$ cat src/rtl/mips_multicycle_ctrl.sv
// Multi-cycle MIPS control FSM: sequences the datapath and the shared memory port from FETCH to writeback.
// Optional MCTRL_ILLEGAL_TRAP_EN: unsupported op/funct traps (cause 10) instead of retiring as a NOP.
module mips_multicycle_ctrl #(
  parameter int unsigned WAIT_LIMIT = 16
) (
  input  logic       clk_i,
  input  logic       rst_ni,
  input  logic [5:0] op_i,
  input  logic [5:0] funct_i,
  input  logic       zero_i,
  input  logic       mem_ready_i,
  output logic       pc_en_o,
  output logic [1:0] pc_source_o,
  output logic       iord_o,
  output logic       mem_read_o,
  output logic       mem_write_o,
  output logic       ir_write_o,
  output logic       reg_dst_o,
  output logic       mem_to_reg_o,
  output logic       reg_write_o,
  output logic       alu_src_a_o,
  output logic [1:0] alu_src_b_o,
  output logic       ext_op_o,
  output logic [2:0] alu_ctrl_o,
  output logic [3:0] state_o,
  output logic       instr_retired_o,
  output logic       trap_o,
  output logic [1:0] trap_cause_o
);

  typedef enum logic [3:0] {
    S_IDLE = 4'd0, S_FETCH = 4'd1, S_DECODE = 4'd2, S_MEM_ADR = 4'd3,
    S_MEM_RD = 4'd4, S_MEM_WB = 4'd5, S_MEM_WR = 4'd6, S_EXE_R = 4'd7,
    S_WB_R = 4'd8, S_EXE_I = 4'd9, S_WB_I = 4'd10, S_BRANCH = 4'd11,
    S_JUMP = 4'd12, S_TRAP = 4'd15
  } state_e;

  localparam int CW = (WAIT_LIMIT > 1) ? $clog2(WAIT_LIMIT) : 1;
  localparam logic [CW-1:0] CNT_LAST = CW'((WAIT_LIMIT == 0) ? 0 : WAIT_LIMIT - 1);
  localparam bit LIMIT_EN = (WAIT_LIMIT != 0);

  localparam logic [2:0] ALU_ADD = 3'b000, ALU_SUB = 3'b001, ALU_OR = 3'b010, ALU_LUI = 3'b011;

  state_e        state_q, state_d;
  logic [CW-1:0] cnt_q, cnt_d;
  logic [1:0]    cause_q, cause_d;
  logic          pc_write, pc_write_cond, wait_step;

  logic is_lw, is_sw, is_addu, is_subu, is_ori, is_lui, is_beq, is_j;
  assign is_lw   = (op_i == 6'b100011);
  assign is_sw   = (op_i == 6'b101011);
  assign is_addu = (op_i == 6'b000000) && (funct_i == 6'b100001);
  assign is_subu = (op_i == 6'b000000) && (funct_i == 6'b100011);
  assign is_ori  = (op_i == 6'b001101);
  assign is_lui  = (op_i == 6'b001111);
  assign is_beq  = (op_i == 6'b000100);
  assign is_j    = (op_i == 6'b000010);

  always_ff @(posedge clk_i or negedge rst_ni) begin
    if (!rst_ni) begin
      state_q <= S_IDLE;
      cnt_q   <= '0;
      cause_q <= 2'b00;
    end else begin
      state_q <= state_d;
      cnt_q   <= cnt_d;
      cause_q <= cause_d;
    end
  end

  always_comb begin
    state_d         = state_q;
    cnt_d           = cnt_q;
    cause_d         = cause_q;
    pc_write        = 1'b0;
    pc_write_cond   = 1'b0;
    wait_step       = 1'b0;
    pc_source_o     = 2'b00;
    iord_o          = 1'b0;
    mem_read_o      = 1'b0;
    mem_write_o     = 1'b0;
    ir_write_o      = 1'b0;
    reg_dst_o       = 1'b0;
    mem_to_reg_o    = 1'b0;
    reg_write_o     = 1'b0;
    alu_src_a_o     = 1'b0;
    alu_src_b_o     = 2'b00;
    ext_op_o        = 1'b0;
    alu_ctrl_o      = ALU_ADD;
    instr_retired_o = 1'b0;
    trap_o          = 1'b0;

    unique case (state_q)
      S_IDLE: state_d = S_FETCH;
      S_FETCH: begin
        mem_read_o = 1'b1;
        if (mem_ready_i) begin
          ir_write_o  = 1'b1;
          pc_write    = 1'b1;
          alu_src_b_o = 2'b01;
          state_d     = S_DECODE;
        end else begin
          wait_step = 1'b1;
        end
      end
      S_DECODE: begin
        alu_src_b_o = 2'b11;
        ext_op_o    = 1'b1;
        if (is_lw || is_sw)          state_d = S_MEM_ADR;
        else if (is_addu || is_subu) state_d = S_EXE_R;
        else if (is_ori || is_lui)   state_d = S_EXE_I;
        else if (is_beq)             state_d = S_BRANCH;
        else if (is_j)               state_d = S_JUMP;
        else begin
`ifdef MCTRL_ILLEGAL_TRAP_EN
          state_d = S_TRAP;
          cause_d = 2'b10;
`else
          instr_retired_o = 1'b1;
          state_d         = S_FETCH;
`endif
        end
      end
      S_MEM_ADR: begin
        alu_src_a_o = 1'b1;
        alu_src_b_o = 2'b10;
        ext_op_o    = 1'b1;
        state_d     = is_sw ? S_MEM_WR : S_MEM_RD;
      end
      S_MEM_RD: begin
        iord_o     = 1'b1;
        mem_read_o = 1'b1;
        if (mem_ready_i) state_d = S_MEM_WB;
        else             wait_step = 1'b1;
      end
      S_MEM_WB: begin
        mem_to_reg_o    = 1'b1;
        reg_write_o     = 1'b1;
        instr_retired_o = 1'b1;
        state_d         = S_FETCH;
      end
      S_MEM_WR: begin
        iord_o      = 1'b1;
        mem_write_o = 1'b1;
        if (mem_ready_i) begin
          instr_retired_o = 1'b1;
          state_d         = S_FETCH;
        end else begin
          wait_step = 1'b1;
        end
      end
      S_EXE_R: begin
        alu_src_a_o = 1'b1;
        alu_ctrl_o  = is_subu ? ALU_SUB : ALU_ADD;
        state_d     = S_WB_R;
      end
      S_WB_R: begin
        reg_dst_o       = 1'b1;
        reg_write_o     = 1'b1;
        instr_retired_o = 1'b1;
        state_d         = S_FETCH;
      end
      S_EXE_I: begin
        alu_src_a_o = 1'b1;
        alu_src_b_o = 2'b10;
        alu_ctrl_o  = is_lui ? ALU_LUI : ALU_OR;
        state_d     = S_WB_I;
      end
      S_WB_I: begin
        reg_write_o     = 1'b1;
        instr_retired_o = 1'b1;
        state_d         = S_FETCH;
      end
      S_BRANCH: begin
        alu_src_a_o     = 1'b1;
        alu_ctrl_o      = ALU_SUB;
        pc_write_cond   = 1'b1;
        pc_source_o     = 2'b01;
        instr_retired_o = 1'b1;
        state_d         = S_FETCH;
      end
      S_JUMP: begin
        pc_write        = 1'b1;
        pc_source_o     = 2'b10;
        instr_retired_o = 1'b1;
        state_d         = S_FETCH;
      end
      S_TRAP: trap_o = 1'b1;
      default: state_d = S_IDLE;
    endcase

    // A ready memory completes the access even on the cycle the limit is reached.
    if (wait_step) begin
      if (LIMIT_EN && (cnt_q == CNT_LAST)) begin
        state_d = S_TRAP;
        cause_d = 2'b01;
      end else begin
        cnt_d = cnt_q + CW'(1);
      end
    end
    if (state_d != state_q) cnt_d = '0;
  end

  assign pc_en_o      = pc_write | (pc_write_cond & zero_i);
  assign state_o      = state_q;
  assign trap_cause_o = cause_q;

endmodule

$ cat config.mk
export PLATFORM = asap7
export DESIGN_NAME = mips_multicycle_ctrl
export DESIGN_NICKNAME = d
export VERILOG_FILES = /design/src/rtl/mips_multicycle_ctrl.sv
export SDC_FILE = /design/constraint.sdc
export NUM_CORES = 1
export LEC_CHECK = 0
export ABC_AREA = 1
export ABC_CLOCK_PERIOD_IN_PS = 1235
export BUFFER_PORTS_ARGS = -buffer_cell BUFx2_ASAP7_75t_R
export CAP_MARGIN = 10
export CORE_MARGIN = 2
export CORE_UTILIZATION = 58
export CORNER = WC
export DETAILED_ROUTE_END_ITERATION = 10
export PLACE_DENSITY = 0.87
export SLEW_MARGIN = 30
export SYNTH_ARGS = -nofsm -noshare
export SYNTH_HDL_FRONTEND = slang
export SYNTH_SLANG_ARGS = --single-unit
$ cat constraint.sdc
# times in ps, capacitances in fF
create_clock -name clk_i -period 1235 [get_ports clk_i]
set_clock_uncertainty 20 [all_clocks]
set_input_delay 61.75 -clock clk_i [delete_from_list [all_inputs] [get_ports clk_i]]
set_output_delay 61.75 -clock clk_i [all_outputs]
set_load 10 [all_outputs]
$ cat asap7_excerpts/config.mk
# Some lines of asap7/config.mk
# A value set with ?= is a default, which the design's own settings replace.
export DONT_USE_CELLS          = *x1p*_ASAP7* *xp*_ASAP7*
export DONT_USE_CELLS          += SDF* ICG*
export MIN_ROUTING_LAYER       ?= M2
export MIN_CLK_ROUTING_LAYER   ?= M4
export MAX_ROUTING_LAYER       ?= M7
$ cat asap7_excerpts/tech.lef
# Some lines of asap7/lef/asap7_tech_1x_201209.lef
LAYER M2
  TYPE ROUTING ;
  DIRECTION HORIZONTAL ;
  WIDTH 0.018 ;
  PITCH 0.045 0.036 ;
END M2
LAYER M3
  TYPE ROUTING ;
  DIRECTION VERTICAL ;
  PITCH 0.036 ;
  WIDTH 0.018 ;
END M3
LAYER M4
  TYPE ROUTING ;
  DIRECTION HORIZONTAL ;
  PITCH 0.048 ;
  WIDTH 0.024 ;
END M4
LAYER M5
  TYPE ROUTING ;
  DIRECTION VERTICAL ;
  PITCH 0.048 ;
  WIDTH 0.024 ;
END M5
LAYER M6
  TYPE ROUTING ;
  DIRECTION HORIZONTAL ;
  PITCH 0.064 ;
  WIDTH 0.032 ;
END M6
LAYER M7
  TYPE ROUTING ;
  DIRECTION VERTICAL ;
  PITCH 0.064 ;
  WIDTH 0.032 ;
  TYPE ROUTING ;
  DIRECTION VERTICAL ;
END M7
# Some lines of asap7/lef/asap7sc7p5t_28_R_1x_220121a.lef
SITE asap7sc7p5t
  CLASS CORE ;
  SIZE 0.054 BY 0.270 ;
END asap7sc7p5t
$ cat asap7_excerpts/setRC.tcl
# Some lines of asap7/setRC.tcl
# kohm/um and fF/um, for estimates until the routed wires are extracted.
set_layer_rc -layer M2 -resistance 4.62311E-02 -capacitance 1.84542E-01
set_layer_rc -layer M3 -resistance 3.63251E-02 -capacitance 1.53955E-01
set_layer_rc -layer M4 -resistance 2.03083E-02 -capacitance 1.89434E-01
set_layer_rc -layer M5 -resistance 1.93005E-02 -capacitance 1.71593E-01
set_layer_rc -layer M6 -resistance 1.18619E-02 -capacitance 1.76146E-01
set_layer_rc -layer M7 -resistance 1.25311E-02 -capacitance 1.47030E-01
set_wire_rc -signal -resistance 3.23151E-02 -capacitance 1.73323E-01
set_wire_rc -clock -resistance 5.13971E-02 -capacitance 1.44549E-01
$ cat asap7_excerpts/cells.lib
/* Excerpt of the cell library that the flow read, with its values unchanged. It holds, for a
   selection of cell families, the type with the most instances after synthesis (run 1). Some cells
   of the worst setup path after layout (run 1) are included. Some of that path's arcs have their
   delay table, in full. Of an arc's conditions, only those that set its delay on the path are kept.
   All files have the units and conditions of the first. Everything else is left out. */
/* asap7/lib/NLDM/asap7sc7p5t_AO_RVT_SS_nldm_211120.lib.gz */
library (asap7sc7p5t_AO_RVT_SS_nldm_211120) {
  delay_model : table_lookup;
  capacitive_load_unit (1,ff);
  leakage_power_unit : "1pW";
  time_unit : "1ps";
  voltage_unit : "1V";
  input_threshold_pct_fall : 50;
  input_threshold_pct_rise : 50;
  nom_temperature : 100;
  nom_voltage : 0.63;
  output_threshold_pct_fall : 50;
  output_threshold_pct_rise : 50;
  slew_lower_threshold_pct_fall : 10;
  slew_lower_threshold_pct_rise : 10;
  slew_upper_threshold_pct_fall : 90;
  slew_upper_threshold_pct_rise : 90;
  operating_conditions (PVT_0P63V_100C) {
    process : 1;
    temperature : 100;
    voltage : 0.63;
  }
  lu_table_template (delay_template_7x7_x1) {
    variable_1 : input_net_transition;
    variable_2 : total_output_net_capacitance;
  }
  cell (AO21x1_ASAP7_75t_R) {
    area : 0.08748;
    pin (Y) {
      direction : output;
      function : "(A1 * A2) + (B)";
      max_capacitance : 46.08;
      timing () {
        related_pin : "B";
        timing_sense : positive_unate;
        timing_type : combinational;
        when : "(!A1 * A2)";
        cell_rise (delay_template_7x7_x1) {
          index_1 ("5, 10, 20, 40, 80, 160, 320");
          index_2 ("0.72, 1.44, 2.88, 5.76, 11.52, 23.04, 46.08");
          values ( \
            "19.6543, 24.6058, 34.0038, 52.509, 89.3497, 162.938, 310.063", \
            "21.4816, 26.4092, 35.837, 54.3619, 91.2158, 164.803, 311.894", \
            "25.0036, 29.9268, 39.3891, 57.9067, 94.7838, 168.369, 315.478", \
            "30.6768, 35.6699, 45.143, 63.7159, 100.612, 174.238, 321.329", \
            "38.6171, 43.681, 53.1996, 71.8767, 108.809, 182.415, 329.525", \
            "49.503, 54.7643, 64.3441, 82.9674, 120.145, 193.583, 340.705", \
            "64.017, 69.8778, 79.7196, 98.3889, 135.352, 209.259, 356.42" \
          );
        }
      }
    }
    pin (A1) {
      direction : input;
      capacitance : 0.514506;
      rise_capacitance : 0.514506;
      fall_capacitance : 0.50706;
    }
    pin (A2) {
      direction : input;
      capacitance : 0.528252;
      rise_capacitance : 0.528014;
      fall_capacitance : 0.528252;
    }
    pin (B) {
      direction : input;
      capacitance : 0.529141;
      rise_capacitance : 0.525341;
      fall_capacitance : 0.529141;
    }
  }
}
/* asap7/lib/NLDM/asap7sc7p5t_INVBUF_RVT_SS_nldm_220122.lib.gz */
library (asap7sc7p5t_INVBUF_RVT_SS_nldm_211120) {
  lu_table_template (delay_template_7x7_x1) {
    variable_1 : input_net_transition;
    variable_2 : total_output_net_capacitance;
  }
  cell (INVx1_ASAP7_75t_R) {
    area : 0.04374;
    leakage_power () {
      value : 707.158;
    }
    pin (Y) {
      direction : output;
      function : "!A";
      max_capacitance : 46.08;
    }
    pin (A) {
      direction : input;
      capacitance : 0.578766;
      rise_capacitance : 0.578766;
      fall_capacitance : 0.578112;
    }
  }
  cell (INVx2_ASAP7_75t_R) {
    area : 0.05832;
    pin (Y) {
      direction : output;
      function : "!A";
      max_capacitance : 92.16;
      timing () {
        related_pin : "A";
        timing_sense : negative_unate;
        timing_type : combinational;
        cell_rise (delay_template_7x7_x1) {
          index_1 ("5, 10, 20, 40, 80, 160, 320");
          index_2 ("1.44, 2.88, 5.76, 11.52, 23.04, 46.08, 92.16");
          values ( \
            "9.24584, 13.9292, 23.2217, 41.7422, 78.5059, 152.194, 299.513", \
            "10.9434, 15.7006, 24.985, 43.476, 80.2601, 153.899, 301.223", \
            "14.43, 19.3887, 28.6687, 47.0249, 83.9176, 157.628, 304.745", \
            "19.1038, 26.0429, 36.1645, 54.5015, 91.3986, 164.954, 312.827", \
            "25.2373, 34.8508, 49.1032, 69.9361, 106.631, 179.957, 326.987", \
            "33.0349, 46.119, 65.9546, 95.3076, 137.415, 210.504, 357.275", \
            "42.7588, 60.8245, 88.3944, 128.872, 187.182, 271.311, 419" \
          );
        }
      }
    }
    pin (A) {
      direction : input;
      capacitance : 1.10936;
      rise_capacitance : 1.10936;
      fall_capacitance : 1.10765;
    }
  }
}
/* asap7/lib/NLDM/asap7sc7p5t_SEQ_RVT_SS_nldm_220123.lib */
library (asap7sc7p5t_SEQ_RVT_SS_nldm_220123) {
  lu_table_template (delay_template_7x7) {
    variable_1 : input_net_transition;
    variable_2 : total_output_net_capacitance;
  }
  cell (DFFASRHQNx1_ASAP7_75t_R) {
    area : 0.37908;
    leakage_power () {
      value : 4004.39;
    }
    pin (QN) {
      direction : output;
      function : "IQN";
      max_capacitance : 46.08;
      timing () {
        related_pin : "CLK";
        timing_sense : non_unate;
        timing_type : rising_edge;
        cell_fall (delay_template_7x7) {
          index_1 ("5, 10, 20, 40, 80, 160, 320");
          index_2 ("0.72, 1.44, 2.88, 5.76, 11.52, 23.04, 46.08");
          values ( \
            "80.3453, 89.6984, 103.894, 124.444, 157.11, 215.258, 327.35", \
            "82.1774, 91.5516, 105.75, 126.286, 158.988, 217.08, 329.112", \
            "85.879, 95.2297, 109.433, 129.978, 162.66, 220.817, 332.963", \
            "92.7843, 102.134, 116.347, 136.878, 169.595, 227.733, 339.94", \
            "103.8, 113.186, 127.4, 147.952, 180.674, 238.76, 350.848", \
            "119.48, 128.851, 143.06, 163.615, 196.357, 254.443, 366.515", \
            "141.763, 151.05, 165.217, 185.76, 218.484, 276.574, 388.898" \
          );
        }
      }
    }
    pin (CLK) {
      direction : input;
      capacitance : 0.433982;
      rise_capacitance : 0.433982;
      fall_capacitance : 0.433396;
    }
    pin (D) {
      direction : input;
      capacitance : 0.527811;
      rise_capacitance : 0.527811;
      fall_capacitance : 0.521693;
    }
    pin (RESETN) {
      direction : input;
      capacitance : 0.704025;
      rise_capacitance : 0.704025;
      fall_capacitance : 0.701066;
    }
    pin (SETN) {
      direction : input;
      capacitance : 1.02641;
      rise_capacitance : 1.02641;
      fall_capacitance : 1.0259;
    }
    ff (IQN,IQNN) {
      clear : "!SETN";
      clocked_on : "CLK";
      next_state : "!D";
      preset : "!RESETN";
    }
  }
}
/* asap7/lib/NLDM/asap7sc7p5t_SIMPLE_RVT_SS_nldm_211120.lib.gz */
library (asap7sc7p5t_SIMPLE_RVT_SS_nldm_211120) {
  cell (NAND2x1_ASAP7_75t_R) {
    area : 0.08748;
    leakage_power () {
      value : 1019.9;
    }
    pin (Y) {
      direction : output;
      function : "(!A) + (!B)";
      max_capacitance : 46.08;
    }
    pin (A) {
      direction : input;
      capacitance : 0.924899;
      rise_capacitance : 0.924899;
      fall_capacitance : 0.89242;
    }
    pin (B) {
      direction : input;
      capacitance : 0.924444;
      rise_capacitance : 0.924352;
      fall_capacitance : 0.924444;
    }
  }
  cell (NOR2x1_ASAP7_75t_R) {
    area : 0.08748;
    leakage_power () {
      value : 1352.53;
    }
    pin (Y) {
      direction : output;
      function : "(!A * !B)";
      max_capacitance : 46.08;
    }
    pin (A) {
      direction : input;
      capacitance : 0.940205;
      rise_capacitance : 0.913092;
      fall_capacitance : 0.940205;
    }
    pin (B) {
      direction : input;
      capacitance : 0.955654;
      rise_capacitance : 0.955654;
      fall_capacitance : 0.953931;
    }
  }
}
# Cells and area after synthesis (run 1), for the excerpt's cell types
[synth_cells_by_type]
columns = ["lib_cell", "count", "total_area_um2"]
rows = [
  ["NOR2x1", 26, 2.274],
  ["INVx1", 24, 1.050],
  ["NAND2x1", 17, 1.487],
  ["DFFASRHQNx1", 9, 3.412],
  ["AO21x1", 6, 0.525],
  ["INVx2", 2, 0.117],
  ["types not in the excerpt (25)", 86, 11.343],
  ["total", 170, 20.208],
]

# Worst setup path after layout (run 1), arc by arc
# With extracted wires. A load is pins plus wire; the timer also models wire resistance, so a delay can differ from the table's value at that load.
[layout_launch]
kind = "register to output"
launch_clk_at_ps = 56.3
[layout_arcs]
columns = ["lib_cell", "pins", "edge_in_out", "input_wire_delay_ps", "in_slew_ps", "load_cap_fF", "arc_delay_ps", "out_arrival_ps"]
rows = [
  ["DFFASRHQNx1", "CLK->QN", "rise->fall", 0.0, 27.3, 11.59, 164.9, 221.2],
  ["NAND2x1", "A->Y", "fall->rise", 1.1, 145.5, 4.06, 83.2, 305.5],
  ["NOR2x2", "A->Y", "rise->fall", 0.2, 98.8, 4.14, 47.1, 352.8],
  ["INVx2", "A->Y", "fall->rise", 0.4, 48.1, 2.87, 27.7, 380.8],
  ["AO21x1", "B->Y", "rise->rise", 0.2, 32.6, 2.25, 38.8, 419.8],
  ["NOR2x1", "B->Y", "rise->fall", 0.2, 39.2, 0.52, 19.0, 439.0],
  ["AO221x1", "B1->Y", "fall->fall", 0.0, 21.3, 0.52, 43.6, 482.6],
  ["BUFx2", "A->Y", "fall->fall", 0.0, 16.8, 10.29, 54.9, 537.5],
]
[layout_path_end]
arrival_ps = 538.9
required_ps = 1153.2
setup_slack_ps = 614.4

==> results of run 1 <==
## metal layers
metal	up-vias	track usage (%)
M7	-	0
M6	0	0
M5	0	1.63
M4	23	1.89
M3	95	10.6
M2	758	11.4
M1	618	-
## worst max-delay path, cell delays in order (launching register included)
cell and delay [ps]:
DFFASRHQNx1 165, NAND2x1 83, NOR2x2 47, INVx2 28, AO21x1 39, NOR2x1 19
AO221x1 44, BUFx2 55
## cell families (layout without fill, tap and decap cells)
family	Yosys count	count (layout)	synth area share, %
and+or+nand+nor	90	90	48.6
buffers and inverters	37	77	14.9
AOI/OAI and AO/OA	26	26	14.5
DFF	9	9	16.9
xor gates and xnor gates	6	6	4.76
other	2	11	0.433
## layout by cell type (no fill, tap or decap), drive strengths merged, types with 3 or more instances in the layout
master     instances
AND3               5
NOR3               7
OR3                4
XOR2               3
TIEHI              9
AND2               7
AOI21              9
DFFASRHQN          9
INV               30
AO21               6
OAI21              6
NAND2             26
BUF               47
XNOR2              3
NOR2              31
NAND3              8
## sequential cells by signal, summed over array words and instances (netlist names)
name / flops
cnt_q: 4
trap_cause_o: 1
state_o: 4
## per-stage QoR
| step | utilization [%] | instances | setup WS (ps) | area, um2 |
|---|---|---|---|---|
| after floorplan | - | 179 | 692 | 20.6 |
| after global placement | 70.3 | 252 | 669 | 23.3 |
| after detailed placement | 71.6 | 256 | 681 | 23.7 |
| after CTS | 72.7 | 261 | 614 | 24.0 |
| after global routing | 72.7 | 261 | 596 | 24.0 |
| final | 72.7 | 261 | 614 | 24.0 |
## cell usage after synthesis, types with 3 or more instances
| cell type | n | share of area (%) |
|---|---|---|
| OAI21x1 | 6 | 3.5 |
| INVx1 | 24 | 5.2 |
| AO21x1 | 6 | 2.6 |
| NAND2x1 | 17 | 7.4 |
| XOR2x2 | 3 | 2.4 |
| AND3x1 | 5 | 2.2 |
| NOR2x1 | 26 | 11 |
| OR3x1 | 4 | 1.7 |
| AOI21x1 | 9 | 5.2 |
| NOR3x1 | 7 | 5.6 |
| XNOR2x2 | 3 | 2.4 |
| NOR2x2 | 5 | 3.6 |
| NAND3x1 | 8 | 6.3 |
| NAND2x2 | 9 | 6.5 |
| BUFx12f | 4 | 5.2 |
| AND2x2 | 7 | 3.0 |
| DFFASRHQNx1 | 9 | 17 |
## power groups by stage
stage / logic (uW) / clock network (uW) / registers (uW)
finish: 75.4 / 4.74 / 12.1
global route: 78.2 / 5.08 / 12.3
CTS: 75.9 / 4.81 / 12.1
detailed placement: 75.8 / 0 / 12.3
global placement: 71.9 / 0 / 14.2
floorplan: 70.7 / 0 / 9.35
## cell type report
cell class / instances / area [um2]
Timing Repair Buffer: 43 / 3.25
Tie cell: 11 / 0.481
Clock buffer: 4 / 0.292
Fill cell: 185 / 9.04
Inverter: 30 / 1.66
Tap cell: 42 / 1.22
Multi-Input combinational cell: 122 / 13.7
Sequential cell: 9 / 3.41
## how the worst max path moves through the flow
stage	start	end	depth (start not counted)
6_report	state_o[2]	instr_retired_o	7
3_3_place_gp	state_o[3]	instr_retired_o	7
2_1_floorplan	state_o[3]	alu_ctrl_o[0]	8
3_5_place_dp	state_o[2]	instr_retired_o	7
5_1_grt	state_o[2]	instr_retired_o	7
4_1_cts	state_o[2]	instr_retired_o	7
==> summary.md, run 1 <==
| Metric | Value |
|---|---|
| Syn Std Cell Area | `20.2 um2` |
| Worst Path Required | `1153 ps` |
| Status | `complete, no violations` |
| Setup violators final | `0` |
| Power, Total | `92.3 uW` |
| Deepest clock path buffer count | `2` |
| CP Capture Type | `output port` |
| HP Class | `primary input to async pin` |
| Port bufs | `38` |
| Die Y-Extent | `9.90 um` |
| Synth Instances | `170` |
| Post-cts sizing count | `0` |
| Latest clock arrival within the worst-skew pair | `56 ps` |
| I/O pins | `41` |
| Synth Flop Type | `DFFASRHQNx1` |
| WL M4 | `40 um` |
| Total CTS buffers | `3` |
| # hold bufs at CTS | `1` |
| Period utilization | `50.3%` |
| Synthesis-stage register bit count | `9` |
| Worst r2r src | `state_o[2]` |
| Worst slew margin relative to its limit | `41.9%` |
| Highest metal used | `M5` |
| Fin nets | `236` |
| Total track usage | `5.27%` |
| Global route overflow | `0` |
| Residual DRC | `0` |
| Setup repair after global routing missed its margin | `false` |
| Wire per inst | `1.61 um` |
| Core area | `33.1 um2` |
| Chip width | `9.90 um` |
| Vias | `1494` |
| Final Hold Viols | `0` |
| Setup Fix Bufs, Post-CTS | `0` |
| Maximum fanout along the worst path | `9` |
| RePlAce Congestion | `0.519` |
| Total Neg Setup Slack | `0 ps` |
| Area growth, synth to finish | `18.9%` |
| Initial Util | `61.1%` |
| Combinational share of power | `81.7%` |
| Share of cells above drive strength 1 | `37.0%` |
| Tmin final | `621 ps` |
| First-pass GRT wire length | `699 um` |
| Row cnt | `21` |
| Detailed Place HPWL | `372 um` |
| Cells on worst reg2reg path | `8` |
| Vias in the first global route | `1483` |
| P_sw | `58.7 uW` |
| Crit path kind | `register to output port` |
| Warnings, synthesis | `1` |
| Max-capacitance violation count | `0` |
| Clk pwr share | `5.1%` |
| CTS tree | `done` |
| Clock transition at the registers of the reported paths | `27 ps` |
| Synth cell types | `31` |
| Ys async rst share | `100%` |
| N_diodes | `0` |
| Final WL | `419 um` |
| Sequential share of power | `13.2%` |
| Starting DRT DRC Count | `31` |
| Worst Setup Start Kind | `register` |
| Crit path DAT | `539 ps` |
| Sum of routed wire segments on M2 | `155 um` |
| Pins over their slew limit | `0` |
| Cell Pwr Density | `3840 nW/um2` |
| Clock root buffer | `BUFx2` |
| Seq/Total Area, Yosys | `16.9%` |
| Internal cell power | `33.3 uW` |
| Peak supply drop | `0.00295 V` |
| Worst-margin pin slew | `186 ps` |
| P_leak | `0.283 uW` |
| Fin Hold WS | `6.02 ps` |
| FMAX | `1.61 GHz` |
| H-tree levels | `1` |
| Worst R2R End | `cnt_q[0]` |
| Mapped Avg Cell Area | `0.119 um2` |
| M3 Wirelength | `206 um` |
| Reg2reg setup slack | `700 ps` |
| Antenna-violating nets left | `0` |
| TritonRoute pass-1 iters | `2` |
| Largest net degree at the start of global routing | `10` |
| Total clock sinks | `9` |
| Area of the die | `98.0 um2` |
| Routed vias/inst | `5.72` |
| Sw frac | `63.6%` |
Note: power is estimated with default switching activity, not from simulation.
==> inputs of run 2 (changes only) <==
ABC_CLOCK_PERIOD_IN_PS = 580   (was 1235)
CORE_UTILIZATION = 54   (was 58)
PLACE_DENSITY = 0.82   (was 0.87)
clock period = 580 ps   (was 1235 ps; I/O delays follow)
==> summary.md, run 2 (synthesis results as in run 1) <==
| Metric | Value |
|---|---|
| Status | `complete, no violations` |
| Worst slew margin relative to its limit | `45.1% (+3.3 points)` |
| Worst Path Required | `531 ps (-622 ps)` |
| CP max stage cell | `DFFASRHQNx1` |
| Worst-path cell chain | `NAND2x2 > NOR2x2 > INVx2 > AO21x1 > NOR2x1 > AO221x1 > BUFx2` |
| N_diodes | `0 (unchanged)` |
| Fin nets | `242 (+2.5%)` |
| Period utilization | `96.0%` |
| Post-cts sizing count | `0 (unchanged)` |
| Vias | `1525 (+2.1%)` |
| HP Class | `primary input to async pin` |
| Starting DRT DRC Count | `30 (-3.2%)` |
| Core area | `35.9 um2 (+8.6%)` |
| Total track usage | `5.03% (-0.24 points)` |
| Vias in the first global route | `1479 (-0.27%)` |
| Register area | `3.41 um2 (unchanged)` |
| Highest-count cells in the layout ignoring fill and taps | `BUFx2 (51), NOR2x1 (26), INVx1 (24)` |
| Setup repair after global routing missed its margin | `false` |
| FMAX | `1.80 GHz` |
| I/O pins | `41 (unchanged)` |
| Max-capacitance violation count | `0 (unchanged)` |
| Multi-input gate area | `13.7 um2 (unchanged)` |
| TritonRoute pass-1 iters | `2 (unchanged)` |
| Cell Pwr Density | `8100 nW/um2 (+110%)` |
| Port bufs | `38 (unchanged)` |
| P_leak | `0.289 uW (+1.9%)` |
| First-pass GRT wire length | `667 um (-4.6%)` |
| Area growth, synth to finish | `21.2%` |
| Setup violators final | `0 (unchanged)` |
| Global route overflow | `0 (unchanged)` |
| Initial Util | `56.3% (-4.9 points)` |
| Latest clock arrival within the worst-skew pair | `59 ps (+2 ps)` |
| Tmin final | `557 ps` |
| Worst Setup Start Kind | `register` |
| Peak supply drop | `0.00231 V (-22%)` |
| Chip width | `10.1 um (+2.2%)` |
| Antenna-violating nets left | `0 (unchanged)` |
| Wire per inst | `1.55 um (-3.7%)` |
| Deepest clock path buffer count | `2 (unchanged)` |
| Post-route setup slack | `23.4 ps (-591 ps)` |
| Pre-CTS setup slack | `75.4 ps (-605 ps)` |
| Crit path kind | `register to output port` |
| Routed vias/inst | `5.67 (-0.96%)` |
| Die Y-Extent | `10.1 um (+2.2%)` |
| Row cnt | `22 (+4.8%)` |
| Worst-margin pin slew | `176 ps (-10.4 ps)` |
| Commonest non-fill, non-tap cell in the layout | `BUFx2` |
| Total Neg Setup Slack | `0 ps (unchanged)` |
| Residual DRC | `0 (unchanged)` |
| CP Capture Type | `output port` |
| CTS tree | `done` |
| Largest net degree at the start of global routing | `10 (unchanged)` |
| Total CTS buffers | `3 (unchanged)` |
| H-tree levels | `1 (unchanged)` |
| Share of cells above drive strength 1 | `38.7% (+1.7 points)` |
| Final Hold Viols | `0 (unchanged)` |
| Pins over their slew limit | `0 (unchanged)` |
| Fill count | `219 (+18%)` |
| Crit path DAT | `508 ps (-31 ps)` |
| RePlAce Congestion | `0.503 (-3.1%)` |
| Maximum fanout along the worst path | `6 (-3)` |
| Total clock sinks | `9 (unchanged)` |
| Clock root buffer | `BUFx2` |
| Final WL | `416 um (-0.72%)` |
| Crit-path max cell delay | `160 ps (-5 ps)` |
| Area of the die | `102 um2 (+4.4%)` |
| Clock transition at the registers of the reported paths | `30 ps (+3 ps)` |
| Detailed Place HPWL | `366 um (-1.7%)` |
[run 2: path summary, 6_finish.rpt]
check	slack, ps	startpoint	to	depth (start not counted)
min in group clk_i	24	op_i[3]	state_o[1]	3
setup / recovery	23	state_o[0]	instr_retired_o	7
hold reg to reg	60	trap_cause_o[0]	trap_cause_o[0]	1
max in group asynchronous	499	rst_ni	cnt_q[1]	4
setup reg to reg	71	state_o[2]	cnt_q[2]	10
hold / removal	16	rst_ni	state_o[0]	4
[run 2: cell type report]
class | count | share of cell area, %
clock buffer | 4 | 1.19
tap | 44 | 5.24
inverter | 30 | 6.79
tie | 11 | 1.96
multi-input combinational | 122 | 56.0
sequential | 9 | 13.9
timing repair buffer | 49 | 14.9
[run 2: report_power, final]
group	total (uW)	leakage [uW]	switching, uW	internal (uW)
clock	10.5	0.00377	5.12	5.41
sequential	22.9	0.0192	6.32	16.6
combinational	165	0.266	114	50.3
total	198	0.289	126	72.3
[run 2: timing repair]
item	in CTS	in global routing
endpoints found under the setup margin	0	2
hold buffers	3	0
hold endpoints to repair	9	0
setup buffers	0	5
[run 2: through the flow]
step	instance area [um2]	hold WS (ps)	util (%)	cells	total power, uW
floorplan	20.6	-19.2	-	179	170
global placement	23.5	13.9	65.5	257	184
detailed placement	23.5	14.2	65.5	257	184
CTS	24.1	12.4	67.0	264	195
global route	24.5	11.9	68.2	269	206
finish	24.5	15.7	68.2	269	198
[run 2: layer usage]
layer	GRT usage, %	wire length (um)
M7	0	0
M4	1.25	39
M2	10.7	157
M5	2.53	24
M3	9.94	194
M6	0	0
[run 2: worst max-delay path, delay by kind of cell (launching register included)]
kind,cells,cell delay [ps]
flip-flops,1,160
AND/OR/NAND/NOR,3,121
buffers and inverters,2,82
AO/OA/AOI/OAI,2,81
==> inputs of run 3 (changes only) <==
PLACE_DENSITY = 0.89   (was 0.82)
==> summary.md, run 3 (synthesis results as in run 1) <==
| Metric | Value |
|---|---|
| Fill count | `209 (-4.6%)` |
| Cell Pwr Density | `8040 nW/um2 (-0.75%)` |
| Cells on worst reg2reg path | `10 (unchanged)` |
| Area growth, synth to finish | `21.3% (about the same)` |
| Worst r2r src | `state_o[1]` |
| TritonRoute pass-1 iters | `4 (+2)` |
| Starting DRT DRC Count | `30 (unchanged)` |
| Vias | `1554 (+1.9%)` |
| Initial Util | `56.3% (unchanged)` |
| Finished Layout Cells | `270 (+0.37%)` |
| First-pass GRT wire length | `666 um (-0.15%)` |
| Row cnt | `22 (unchanged)` |
| RePlAce Congestion | `0.500 (-0.72%)` |
| Final WL | `420 um (+0.96%)` |
| Area of the die | `102 um2 (unchanged)` |
| Peak supply drop | `0.00215 V (-7.2%)` |
| Antenna-violating nets left | `0 (unchanged)` |
| Chip width | `10.1 um (unchanged)` |
| Tmin final | `547 ps (-9.31 ps)` |
| Wire per inst | `1.56 um (+0.59%)` |
| Worst Path Required | `531 ps (about the same)` |
| Pins over their slew limit | `0 (unchanged)` |
| N_diodes | `0 (unchanged)` |
| Setup repair after global routing missed its margin | `false` |
| Grt M3 use | `10.3% (+0.40 points)` |
| Residual DRC | `0 (unchanged)` |
| Crit. Startpoint | `state_o[1]` |
| Total Neg Setup Slack | `0 ps (unchanged)` |
| M2 Usage GRT | `10.6% (-0.082 points)` |
| Worst Setup Start Kind | `register` |
| Die Y-Extent | `10.1 um (unchanged)` |
| Crit path kind | `register to output port` |
| Placed Cells | `258 (+0.39%)` |
| Worst slew margin relative to its limit | `49.8% (+4.6 points)` |
| CTS tree | `done` |
| Total track usage | `5.01% (-0.022 points)` |
| Final Hold Viols | `0 (unchanged)` |
| H-tree levels | `1 (unchanged)` |
| Highest-count cells in the layout ignoring fill and taps | `BUFx2 (52), NOR2x1 (26), INVx1 (24)` |
| FMAX | `1.83 GHz (+1.7%)` |
| Routed vias/inst | `5.76 (+1.5%)` |
| Latest clock arrival within the worst-skew pair | `56 ps (-3 ps)` |
| Worst-margin pin slew | `161 ps (-14.9 ps)` |
| Fin nets | `243 (+0.41%)` |
| Clock root buffer | `BUFx2` |
| Crit path DAT | `498 ps (-9 ps)` |
| Post-cts sizing count | `0 (unchanged)` |
| Status | `complete, no violations` |
| HP Class | `primary input to async pin` |
| P_leak | `0.288 uW (about the same)` |
| Pre-CTS setup slack | `74.3 ps (-1.01 ps)` |
| Max-capacitance violation count | `0 (unchanged)` |
| Reg2reg setup slack | `91 ps (+20 ps)` |
| Maximum fanout along the worst path | `6 (unchanged)` |
| Gr busiest metal | `M2` |
| Total clock sinks | `9 (unchanged)` |
| Setup violators final | `0 (unchanged)` |
| Vias in the first global route | `1429 (-3.4%)` |
| Share of cells above drive strength 1 | `38.9% (+0.27 points)` |
| Total CTS buffers | `3 (unchanged)` |
| M4 Resource Use GR | `1.37% (+0.12 points)` |
| CP Capture Type | `output port` |
| Worst R2R End | `cnt_q[2]` |
| Commonest non-fill, non-tap cell in the layout | `BUFx2` |
| Post-route setup slack | `32.7 ps (+9.31 ps)` |
| Clock transition at the registers of the reported paths | `26 ps (-4 ps)` |
| Core area | `35.9 um2 (unchanged)` |
| Deepest clock path buffer count | `2 (unchanged)` |
| Port bufs | `38 (unchanged)` |
| Detailed Place HPWL | `372 um (+1.7%)` |
| Largest net degree at the start of global routing | `10 (unchanged)` |
| I/O pins | `41 (unchanged)` |
| Period utilization | `94.4% (-1.6 points)` |
| Global route overflow | `0 (unchanged)` |
==> run 3: how the worst max path moves through the flow <==
stage	end	cells past startpoint	slack (ps)
after floorplan	cnt_q[0]	10	52
after global placement	instr_retired_o	7	83
after detailed placement	cnt_q[0]	8	74
after CTS	instr_retired_o	7	8
after global routing	instr_retired_o	8	14
final	instr_retired_o	8	33
==> run 3: power by group <==
| group | switching [uW] | internal (uW) | total, uW | leakage, uW |
|---|---|---|---|---|
| Sequential | 4.66 | 16.6 | 21.3 | 0.0192 |
| Combinational | 116 | 49.1 | 166 | 0.266 |
| Clock | 4.69 | 5.41 | 10.1 | 0.00377 |
| Total | 126 | 71.1 | 197 | 0.288 |
==> run 3: stage by stage <==
step | cell area [um2] | util (%) | total power (uW) | hold slack [ps]
3_5_place_dp | 23.6 | 65.7 | 185 | 14.2
5_1_grt | 24.5 | 68.2 | 204 | 17.9
2_1_floorplan | 20.6 | - | 170 | -19.2
4_1_cts | 24.1 | 67.2 | 196 | 17.7
6_report | 24.5 | 68.2 | 197 | 20.0
3_3_place_gp | 23.6 | 65.7 | 184 | 14.0
==> run 3: final cells by class <==
| class | count | area (um2) | share of cell area [%] |
|---|---|---|---|
| Inverter | 30 | 1.66 | 6.78 |
| Clock buffer | 4 | 0.292 | 1.19 |
| Tap cell | 44 | 1.28 | 5.23 |
| Sequential cell | 9 | 3.41 | 13.9 |
| Timing Repair Buffer | 50 | 3.67 | 15.0 |
| Multi-Input combinational cell | 122 | 13.7 | 55.9 |
| Tie cell | 11 | 0.481 | 1.96 |
==> run 3: worst max-delay path, cell delays in order (launching register included) <==
cell         delay (ps)
DFFASRHQNx1         153
INVx6                32
NAND2x2              34
NOR2x2               34
INVx2                27
AO21x1               39
NOR2x1               19
AO221x1              44
BUFx2                55
==> run 3: what timing repair did <==
action | in CTS | in global routing
hold endpoints to repair | 9 | 0
setup buffers | 0 | 5
setup endpoints to repair | 0 | 2
hold buffers | 3 | 0
==> run 3: layer usage <==
layer  part of all wire (%)  wire (um)  vias up
M7                        0          0        -
M6                        0          0        0
M2                       34        144      799
M3                       50        210       96
M4                       11         46       27
M5                      4.3         18        0
M1                        -          -      632
